## config.mk

```make
export PLATFORM = asap7
export DESIGN_NAME = mem_arbiter
export DESIGN_NICKNAME = d
export VERILOG_FILES = /design/src/rtl/mem_arbiter_pkg.sv /design/src/rtl/mem_arbiter.sv
export SDC_FILE = /design/constraint.sdc
export NUM_CORES = 1
export LEC_CHECK = 0
export BUFFER_PORTS_ARGS = -buffer_cell BUFx2_ASAP7_75t_R
export CAP_MARGIN = 0
export CORE_AREA = 2 2 29.7 29.9
export CORNER = BC
export DETAILED_ROUTE_END_ITERATION = 12
export DIE_AREA = 0 0 31.7 31.9
export GPL_ROUTABILITY_DRIVEN = 0
export PLACE_DENSITY = 0.39
export SYNTH_ARGS = -nofsm -noshare
export SYNTH_HDL_FRONTEND = slang
export SYNTH_SLANG_ARGS = --single-unit
```

## constraint.sdc

```tcl
# times in ps, capacitances in fF
create_clock -name clk -period 340 [get_ports clk]
set_clock_uncertainty 5 [all_clocks]
set_input_delay 17 -clock clk [delete_from_list [all_inputs] [get_ports clk]]
set_output_delay 17 -clock clk [all_outputs]
set_load 1 [all_outputs]
```

## src/rtl/mem_arbiter_pkg.sv

```systemverilog
// Shared definitions for the two-to-one memory arbiter.
// Holds the FSM state and owner encodings, plus the default memory
// interface widths that the caches also use.
package mem_arbiter_pkg;

    // Memory interface defaults: line-beat address, bus width, beats per line
    localparam int MEM_ADDR_W = 28;
    localparam int MEM_DATA_W = 128;
    localparam int MEM_BEATS  = 4;

    typedef enum logic [1:0] {
        ARB_IDLE  = 2'd0,
        ARB_REQ   = 2'd1,
        ARB_WDATA = 2'd2,
        ARB_RRESP = 2'd3
    } arb_state_t;

    typedef enum logic {
        OWN_IC = 1'b0,
        OWN_DC = 1'b1
    } owner_t;

endpackage

```

## src/rtl/mem_arbiter.sv

```systemverilog
// Two-to-one arbiter between the instruction-cache and data-cache miss
// ports and the single shared memory port. Each transaction is one request
// followed by BEATS write-data beats (rw=1) or BEATS read-response beats
// (rw=0). Read responses are routed to the cache that owns the transaction.
//
// Ports:
//   clk, reset                     clock, asynchronous active-high reset
//   ic_req_* / dc_req_*            cache request and write-data channels
//   ic_resp_* / dc_resp_*          read-response beats toward each cache
//   mem_req_*                      request and write-data channel to memory
//   mem_resp_valid, mem_resp_data  read-response beats from memory
module mem_arbiter
    import mem_arbiter_pkg::*;
#(
    parameter int ADDR_W = MEM_ADDR_W,
    parameter int DATA_W = MEM_DATA_W,
    parameter int MASK_W = DATA_W / 8,
    parameter int BEATS  = MEM_BEATS
) (
    input  logic              clk,
    input  logic              reset,

    input  logic              ic_req_valid,
    output logic              ic_req_ready,
    input  logic [ADDR_W-1:0] ic_req_addr,
    input  logic              ic_req_rw,
    input  logic              ic_req_data_valid,
    output logic              ic_req_data_ready,
    input  logic [DATA_W-1:0] ic_req_data_bits,
    input  logic [MASK_W-1:0] ic_req_data_mask,
    output logic              ic_resp_valid,
    output logic [DATA_W-1:0] ic_resp_data,

    input  logic              dc_req_valid,
    output logic              dc_req_ready,
    input  logic [ADDR_W-1:0] dc_req_addr,
    input  logic              dc_req_rw,
    input  logic              dc_req_data_valid,
    output logic              dc_req_data_ready,
    input  logic [DATA_W-1:0] dc_req_data_bits,
    input  logic [MASK_W-1:0] dc_req_data_mask,
    output logic              dc_resp_valid,
    output logic [DATA_W-1:0] dc_resp_data,

    output logic              mem_req_valid,
    input  logic              mem_req_ready,
    output logic [ADDR_W-1:0] mem_req_addr,
    output logic              mem_req_rw,
    output logic              mem_req_data_valid,
    input  logic              mem_req_data_ready,
    output logic [DATA_W-1:0] mem_req_data_bits,
    output logic [MASK_W-1:0] mem_req_data_mask,
    input  logic              mem_resp_valid,
    input  logic [DATA_W-1:0] mem_resp_data
);

    localparam int              CNT_W     = (BEATS > 1) ? $clog2(BEATS) : 1;
    localparam logic [CNT_W-1:0] LAST_BEAT = CNT_W'(BEATS - 1);

    arb_state_t       state;
    owner_t           owner;
    owner_t           last_grant;
    logic [CNT_W-1:0] beat_cnt;

    // Owner-selected view of the two cache ports
    logic              sel_req_valid;
    logic [ADDR_W-1:0] sel_req_addr;
    logic              sel_req_rw;
    logic              sel_data_valid;
    logic [DATA_W-1:0] sel_data_bits;
    logic [MASK_W-1:0] sel_data_mask;

    assign sel_req_valid  = (owner == OWN_DC) ? dc_req_valid      : ic_req_valid;
    assign sel_req_addr   = (owner == OWN_DC) ? dc_req_addr       : ic_req_addr;
    assign sel_req_rw     = (owner == OWN_DC) ? dc_req_rw         : ic_req_rw;
    assign sel_data_valid = (owner == OWN_DC) ? dc_req_data_valid : ic_req_data_valid;
    assign sel_data_bits  = (owner == OWN_DC) ? dc_req_data_bits  : ic_req_data_bits;
    assign sel_data_mask  = (owner == OWN_DC) ? dc_req_data_mask  : ic_req_data_mask;

    // NOTE: state registers use non-blocking assignments so every flop samples
    // pre-edge values and the block simulates the way it synthesises.
    always_ff @(posedge clk or posedge reset) begin
        if (reset) begin
            state      <= ARB_IDLE;
            owner      <= OWN_IC;
            last_grant <= OWN_IC;
            beat_cnt   <= '0;
        end else begin
            case (state)
                ARB_IDLE: begin
                    // Contention goes to whoever was not granted last, so a
                    // waiting loser always wins the next arbitration.
                    if (ic_req_valid && dc_req_valid) begin
                        owner <= (last_grant == OWN_IC) ? OWN_DC : OWN_IC;
                        state <= ARB_REQ;
                    end else if (ic_req_valid) begin
                        owner <= OWN_IC;
                        state <= ARB_REQ;
                    end else if (dc_req_valid) begin
                        owner <= OWN_DC;
                        state <= ARB_REQ;
                    end
                end
                ARB_REQ: begin
                    if (sel_req_valid && mem_req_ready) begin
                        last_grant <= owner;
                        beat_cnt   <= '0;
                        state      <= sel_req_rw ? ARB_WDATA : ARB_RRESP;
                    end
                end
                ARB_WDATA: begin
                    if (sel_data_valid && mem_req_data_ready) begin
                        if (beat_cnt == LAST_BEAT) begin
                            beat_cnt <= '0;
                            state    <= ARB_IDLE;
                        end else begin
                            beat_cnt <= beat_cnt + CNT_W'(1);
                        end
                    end
                end
                ARB_RRESP: begin
                    if (mem_resp_valid) begin
                        if (beat_cnt == LAST_BEAT) begin
                            beat_cnt <= '0;
                            state    <= ARB_IDLE;
                        end else begin
                            beat_cnt <= beat_cnt + CNT_W'(1);
                        end
                    end
                end
                default: state <= ARB_IDLE;
            endcase
        end
    end

    // Zero-latency routing; everything is idle-zero outside its own phase,
    // which also drops stray memory responses outside RRESP.
    // NOTE: every output gets a default before the case so no path leaves a
    // signal unassigned, which would otherwise infer a latch.
    always_comb begin
        ic_req_ready       = 1'b0;
        dc_req_ready       = 1'b0;
        ic_req_data_ready  = 1'b0;
        dc_req_data_ready  = 1'b0;
        ic_resp_valid      = 1'b0;
        dc_resp_valid      = 1'b0;
        ic_resp_data       = '0;
        dc_resp_data       = '0;
        mem_req_valid      = 1'b0;
        mem_req_addr       = '0;
        mem_req_rw         = 1'b0;
        mem_req_data_valid = 1'b0;
        mem_req_data_bits  = '0;
        mem_req_data_mask  = '0;

        case (state)
            ARB_REQ: begin
                mem_req_valid = sel_req_valid;
                mem_req_addr  = sel_req_addr;
                mem_req_rw    = sel_req_rw;
                ic_req_ready  = (owner == OWN_IC) && mem_req_ready;
                dc_req_ready  = (owner == OWN_DC) && mem_req_ready;
            end
            ARB_WDATA: begin
                mem_req_data_valid = sel_data_valid;
                mem_req_data_bits  = sel_data_bits;
                mem_req_data_mask  = sel_data_mask;
                ic_req_data_ready  = (owner == OWN_IC) && mem_req_data_ready;
                dc_req_data_ready  = (owner == OWN_DC) && mem_req_data_ready;
            end
            ARB_RRESP: begin
                ic_resp_valid = (owner == OWN_IC) && mem_resp_valid;
                dc_resp_valid = (owner == OWN_DC) && mem_resp_valid;
                ic_resp_data  = mem_resp_data;
                dc_resp_data  = mem_resp_data;
            end
            default: ;
        endcase
    end

endmodule

```

==> Word-level counts from Yosys, hierarchy flattened <==
Cells that the tools add are included.
{ "word_totals": {"wordCells": 67, "ff_bits": 6} }
{ "classes": {"n_eq_ne": 8, "n_mux": 37, "reduce_logical": 16, "bitwise": 1, "add_sub_neg": 1} }
{ "ops": {"columns": ["cell", "count"], "rows": [
  ["128-bit 2-to-1 mux", 3],
  ["28-bit 2-to-1 mux", 2],
  ["16-bit 2-to-1 mux", 2],
  ["2-bit 2-to-1 mux", 11],
  ["1-bit 2-to-1 mux", 17],
  ["1-bit logical AND", 9],
  ["2-bit case mux with 4 select lines", 1],
  ["4-bit AND reduction", 2],
  ["2-bit == test (second input constant)", 3],
  ["2-bit != test (second input constant)", 3],
  ["2-bit case mux with 3 select lines", 1],
  ["3-bit nonzero test", 2],
  ["4-bit != test (second input constant)", 1],
  ["2-bit AND reduction", 2],
  ["2-bit by 1-bit adder with 2-bit output (second input constant)", 1],
  ["2-bit by 1-bit == test with 1-bit output (second input constant)", 1],
  ["2-bit logical NOT", 1],
  ["1-bit NOT", 1]
]} }

==> Depth between registers and ports, before layout <==
Gate-level depths: netlist (run 1).
{ "logic_depth": {"depth_word": 4, "ltp_mapped": 6, "mapped_depth_nobuf": 5} }

==> Least setup slack after synthesis (run 1) <==
No wires, ideal clock.
{ "synth_timing": {"kind": "register -> output", "startpoint": "register state[0]", "endpoint": "output ic_resp_data[100]", "t_arrival_ps": 151.9, "path_slack_ps": 166.1, "required_ps": 318.0, "stages_incl_launch_ff": 7, "path_cell_list": "DFFASRHQNx1 -> BUFx4f -> NOR2x1 -> BUFx2 -> BUFx2 -> AND2x2 -> BUFx2"} }
{ "synth_via": {"elab_chain_cells": 2} }
{ "synth_lines": {"columns": ["item", "line", "text"], "rows": [
  ["from (decl)", "mem_arbiter.sv:60", "arb_state_t state;"],
  ["from (signal assigned)", "mem_arbiter.sv:108", "state <= sel_req_rw ? ARB_WDATA : ARB_RRESP;"],
  ["2-bit == test", null, null],
  ["128-bit 2-to-1 mux", null, null],
  ["to (decl)", "mem_arbiter.sv:32", "output logic [DATA_W-1:0] ic_resp_data,"]
]} }
No other way between the ends.

==> Worst setup path after layout (run 1) <==
{ "layout_timing": {"startpoint": "register state[1]", "endpoint": "output mem_req_data_bits[90]"} }
{ "layout_via": {"elab_chain_cells": 2} }
{ "layout_lines": {"columns": ["item", "line", "text"], "rows": [
  ["2-bit == test", "mem_arbiter.sv:156", "case (state)"],
  ["128-bit 2-to-1 mux", "mem_arbiter.sv:156", null],
  ["to (decl)", "mem_arbiter.sv:51", "output logic [DATA_W-1:0] mem_req_data_bits,"]
]} }
No other way between the ends.

==> results of run 1 <==
## worst min path at each step
stage          startpoint          end  cells past startpoint
6_report            reset  beat_cnt[0]                      3
3_5_place_dp        reset  beat_cnt[1]                      2
2_1_floorplan       reset  beat_cnt[0]                      1
4_1_cts             reset  beat_cnt[1]                      3
5_1_grt             reset  beat_cnt[0]                      3
3_3_place_gp        reset  beat_cnt[0]                      2
## power groups by stage
stage	sequential, mW	clock [mW]	combinational [mW]
2_1_floorplan	0.0521	0	1.97
3_3_place_gp	0.0594	0	2.87
3_5_place_dp	0.0596	0	2.86
4_1_cts	0.0593	0.0508	2.87
5_1_grt	0.0605	0.0521	2.98
6_report	0.0592	0.0508	2.82
## critical path: stages (launching register included)
cell and delay (ps):
DFFASRHQNx1 65, INVx4 16, AND2x2 34, BUFx6f 39
BUFx6f 27, AND2x2 18, BUFx2 14
## layer usage
layer,vias to the layer above,global-route usage [%],routed length (um)
M7,-,0,0
M3,1303,11.54,2301
M6,6,0.1870,18
M2,5356,13.16,2149
M4,624,8.727,1499
M1,4211,-,-
M5,10,9.807,1608
## Yosys cell counts, types with 2 or more instances
| library cell | n |
|---|---|
| AND2x2 | 481 |
| BUFx2 | 178 |
| AO21x1 | 177 |
| BUFx3 | 21 |
| AND3x1 | 10 |
| DFFASRHQNx1 | 6 |
| INVx1 | 4 |
| NOR2x1 | 4 |
| NAND2x1 | 3 |
| OAI21x1 | 3 |
| AND3x2 | 2 |
| BUFx6f | 2 |
| NOR3x1 | 2 |
| OA21x2 | 2 |
| OR4x1 | 2 |
## registers in the layout (all words and copies together) (netlist names)
register	count
state	2
owner	1
last_grant	1
beat_cnt	2
## metrics by stage
| stage | hold WS (ps) | cells | total power [mW] | utilization, % | instance area, um^2 |
|---|---|---|---|---|---|
| final | 2.167 | 1910 | 2.935 | 18.57 | 141.4 |
| after global routing | 5.126 | 1910 | 3.094 | 18.57 | 141.4 |
| after CTS | 3.853 | 1910 | 2.979 | 18.57 | 141.4 |
| after detailed placement | 23.72 | 1905 | 2.919 | 18.48 | 140.7 |
| after global placement | 24.30 | 1905 | 2.932 | 18.48 | 140.7 |
| after floorplan | 9.618 | 914 | 2.018 | - | 79.42 |
## logic make-up (layout without fill, tap and decap cells)
family | after synthesis | in the layout | share of synthesized area, %
other cells | 1 | 6 | 0.05523
xor+xnor | 1 | 1 | 0.2025
flops | 6 | 6 | 2.872
buf+inv | 209 | 949 | 19.72
compound gates | 187 | 187 | 21.12
simple gates | 505 | 505 | 56.04
## layout make-up
| cell class | instances | area [um^2] | share of cell area (%) |
|---|---|---|---|
| Timing Repair Buffer | 939 | 69.12 | 48.89 |
| Multi-Input combinational cell | 693 | 61.32 | 43.37 |
| Tap cell | 256 | 7.465 | 5.280 |
| Sequential cell | 6 | 2.274 | 1.609 |
| Clock buffer | 3 | 0.5249 | 0.3712 |
| Inverter | 7 | 0.4082 | 0.2887 |
| Tie cell | 6 | 0.2624 | 0.1856 |
==> results.py, run 1 <==
metrics = {
    "outcome": {
        "outcome": "finished clean",
    },
    "die": {
        "io_pins": 920,
        "die_w_um": 31.70,
        "core-area_um2": 761.4,
        "start_util_pct": 10.40,
        "die_h_um": 31.90,
        "die_area_um2": 1011,
        "row_count": 102,
    },
    "clocking": {
        "cts_sinks": 6,
        "post_cts_resized": 0,
        "clockRootBuffer": "BUFx8",
        "cts_setup_buffers": 0,
        "cts_tree": "built",
        "clk_path_buf_depth": 2,
        "clk_latency_ps": 32,
        "clkTransAtPathRegs_ps": 7,
        "htreeDepth": 1,
        "cts.hold.buffers_added": 2,
        "cts_buffers": 3,
    },
    "routing": {
        "ant_nets": 0,
        "drt-total-wl_mm": 7.576,
        "wl_per_cell_um": 3.966,
        "dr.pass1.iters": 4,
        "remaining_drc_errors": 0,
        "vias_per_cell": 6.026,
        "drtIter0Drc": 193,
        "route.vias.total": 11510,
    },
    "yosys": {
        "synth-warning-count": 1,
        "ys_ff_latch": 6,
        "yosysUniqueCellTypes": 27,
        "syn-cell-area_um2": 79.20,
        "avgSynthCellArea_um2": 0.08713,
        "synth_seq_area_share_pct": 2.872,
        "yosysTopAreaCell": "AND2x2",
        "synth_cells": 909,
        "synth_area_leaders": "AND2x2, AO21x1, BUFx2, DFFASRHQNx1, BUFx3",
        "ys.flop_type": "DFFASRHQNx1",
        "async_reset_ff_share_pct": 100.0,
        "synth.top_cell.area_share_pct": 53.13,
    },
    "worst_setup_path": {
        "crit_type": "reg2out",
        "cp.required_ps": 318,
        "r2r_end": "beat_cnt[1]",
        "path_max_fanout": 47,
        "regToRegSetupSlack_ps": 106,
        "rr_startpoint": "owner",
        "crit_path_start_kind": "register",
        "worstPathArrival_ps": 291,
        "cp-endpoint": "mem_req_data_bits[90]",
        "cp-startpoint": "state[1]",
        "end_kind": "primary output",
        "r2r_cells": 6,
    },
    "grt": {
        "overflow": 0,
        "track_usage_pct": 8.424,
        "grt_max_degree": 63,
        "grt_pass1_wl_mm": 9.586,
        "grt_pass1_vias": 11272,
    },
    "pwr": {
        "total_leakage_power_nw": 99.12,
        "p_sw_share_pct": 45.43,
        "p_clk_share_pct": 1.7,
        "peakVddDrop_mv": 4.446,
        "combPwrFrac_pct": 96.3,
        "p_int_mw": 1.602,
        "power_frac_seq_pct": 2.0,
        "p_sw_mw": 1.333,
        "power_density_nw_per_um2": 20760,
    },
    "timing": {
        "fmax_ghz": 3.193,
        "tightest_slew_ps": 137.7,
        "layout_min_cycle_time_ps": 313.2,
        "max_slew_margin_pct": 56.97,
        "fin_ws_ps": 26.80,
        "final-setup-viol-count": 0,
        "finalSetupTns_ps": 0,
        "period_share_pct": 92.12,
        "final-hold-violation-count": 0,
        "rsz0062_at_grt": "no",
        "drv_slew": 0,
    },
    "layout": {
        "diodes": 0,
        "fin_nets": 2139,
        "layout_commonest_cell": "BUFx2",
        "nFillCells": 3589,
        "drive_gt1_share_pct": 86.76,
        "area_growth_pct": 78.51,
        "mostFrequentLayoutCells": "BUFx2, AND2x2, AO21x1",
    },
    "placement": {
        "buffer_ports.inserted": 919,
        "hpwlAfterDp_mm": 7.020,
        "place_ws_ps": 69.30,
    },
    "flow_run": {
        "drv_cap": 0,
    },
    "worst_hold_path": {
        "hold_path_class": "in2async",
    },
}
Power figures use the tool's default switching activity.
==> run 2, diff against run 1 <==
PLACE_DENSITY = not set   (was 0.39)
==> run 2 against run 1 <==
Net effect: critical path depth fell by 2; core utilization barely moved; setup slack improved by 28 ps; maximum frequency rose by 9.8%; sequential power rose by 12%; clock-buffer cell count did not move; register-to-register slack got worse by 8 ps; clock power barely moved; first-iteration DRC count rose by 19%; flip-flop and latch count did not move; cell count rose by 0.21%; sequential share of layout area barely moved.
==> results.py, run 2 (synthesis gave the netlist of run 1 again) <==
metrics = {
    "routing": {
        "drtIter0Drc": 229,
        "dr.pass1.iters": 4,
        "wl_m2_mm": 2.010,
        "remaining_drc_errors": 0,
        "route.vias.total": 11489,
        "route.m4.wl_mm": 1.457,
        "drt-total-wl_mm": 7.489,
        "ant_nets": 0,
        "wl_m3_mm": 2.567,
        "vias_per_cell": 6.003,
        "wl_per_cell_um": 3.913,
    },
    "worst_setup_path": {
        "crit_type": "reg2out",
        "r2r_cells": 7,
        "rr_startpoint": "owner",
        "end_kind": "primary output",
        "regToRegSetupSlack_ps": 97,
        "crit_path_start_kind": "register",
        "cp-startpoint": "state[0]",
        "r2r_end": "beat_cnt[0]",
        "cp-endpoint": "ic_resp_data[95]",
        "worstPathArrival_ps": 263,
        "path_max_fanout": 89,
        "cp.required_ps": 318,
    },
    "placement": {
        "buffer_ports.inserted": 919,
        "hpwlAfterDp_mm": 7.004,
        "postPlaceCellArea_um2": 140.9,
    },
    "clocking": {
        "cts_tree": "built",
        "clockRootBuffer": "BUFx8",
        "cts_sinks": 6,
        "clkTransAtPathRegs_ps": 7,
        "cts_setup_buffers": 0,
        "post_cts_resized": 0,
        "clk_path_buf_depth": 2,
        "cts_buffers": 3,
        "clk_latency_ps": 31,
        "cts.hold.buffers_added": 2,
        "htreeDepth": 1,
    },
    "timing": {
        "period_share_pct": 83.89,
        "rsz0062_at_grt": "no",
        "drv_slew": 0,
        "fmax_ghz": 3.506,
        "finalSetupTns_ps": 0,
        "final-hold-violation-count": 0,
        "final-setup-viol-count": 0,
        "layout_min_cycle_time_ps": 285.2,
        "tightest_slew_ps": 138.3,
        "max_slew_margin_pct": 56.77,
        "hold_ws_ps": 2.694,
    },
    "die": {
        "die_area_um2": 1011,
        "die_h_um": 31.90,
        "core-area_um2": 761.4,
        "io_pins": 920,
        "die_w_um": 31.70,
        "start_util_pct": 10.40,
        "row_count": 102,
    },
    "layout": {
        "diodes": 0,
        "layout_commonest_cell": "BUFx2",
        "mostFrequentLayoutCells": "BUFx2, AND2x2, AO21x1",
        "finish.instance_area_um2": 141.6,
        "area_growth_pct": 78.74,
        "nFillCells": 3432,
        "fin_nets": 2143,
        "drive_gt1_share_pct": 86.79,
        "top_regs": "beat_cnt x2, state x2",
        "final_core_util_pct": 18.59,
    },
    "pwr": {
        "power_density_nw_per_um2": 20920,
        "p_clk_share_pct": 1.7,
        "peakVddDrop_mv": 4.172,
        "power_frac_seq_pct": 2.2,
        "p_sw_mw": 1.357,
        "p_total_mw": 2.962,
        "total_leakage_power_nw": 99.20,
        "p_int_mw": 1.605,
        "p_sw_share_pct": 45.81,
        "combPwrFrac_pct": 96.0,
    },
    "grt": {
        "overflow": 0,
        "grt_pass1_wl_mm": 9.336,
        "grt_pass1_vias": 10843,
        "track_usage_pct": 8.270,
        "grt_max_degree": 90,
    },
    "worst_hold_path": {
        "hold_path_class": "in2async",
    },
    "flow_run": {
        "drv_cap": 0,
    },
    "outcome": {
        "outcome": "finished clean",
    },
}
-- run 2: cell types whose count changed in the layout (fill, tap and decap cells not counted) --
cell    delta
BUFx6f     -3
BUFx3      +7
-- run 2: power groups by stage --
stage,combinational (mW),clock (mW),sequential (mW)
final,2.84,0.0510,0.0663
after global routing,2.99,0.0535,0.0675
after CTS,2.88,0.0517,0.0661
after detailed placement,2.88,0,0.0666
after global placement,2.88,0,0.0665
after floorplan,1.97,0,0.0521
-- run 2: per-stage QoR --
| step | cells | setup slack, ps |
|---|---|---|
| after floorplan | 914 | 166.1 |
| final | 1914 | 54.76 |
| after global routing | 1914 | 49.02 |
| after global placement | 1909 | 98.99 |
| after detailed placement | 1909 | 99.86 |
| after CTS | 1914 | 66.35 |
-- run 2: metal layers --
layer	track usage, %	up-vias	part of all wire [%]
M6	0	0	0
M7	0	-	0
M4	8.011	600	19
M1	-	4219	-
M5	8.884	4	19
M2	12.58	5294	27
M3	12.70	1372	34
-- run 2: cell type report --
cell class	count	area, um^2	share of cell area [%]
inverters	7	0.4082	0.2884
multi-input cells	693	61.32	43.32
well taps	256	7.465	5.273
clock buffers	3	0.5249	0.3708
flip-flops and latches	6	2.274	1.607
tie cells	6	0.2624	0.1854
repair buffers	943	69.30	48.95
-- run 2: worst max-delay path, stage by stage (launching register included) --
cell         delay [ps]
DFFASRHQNx1          70
NOR2x2               30
BUFx6f               31
AND2x2               37
BUFx2                18
-- run 2: how the worst min path moves through the flow --
stage | slack [ps] | endpoint | cells after the start
6_report | 3 | beat_cnt[1] | 3
5_1_grt | 6 | beat_cnt[1] | 3
4_1_cts | 4 | beat_cnt[1] | 3
3_5_place_dp | 23 | beat_cnt[1] | 2
3_3_place_gp | 23 | beat_cnt[1] | 2
2_1_floorplan | 10 | beat_cnt[0] | 1
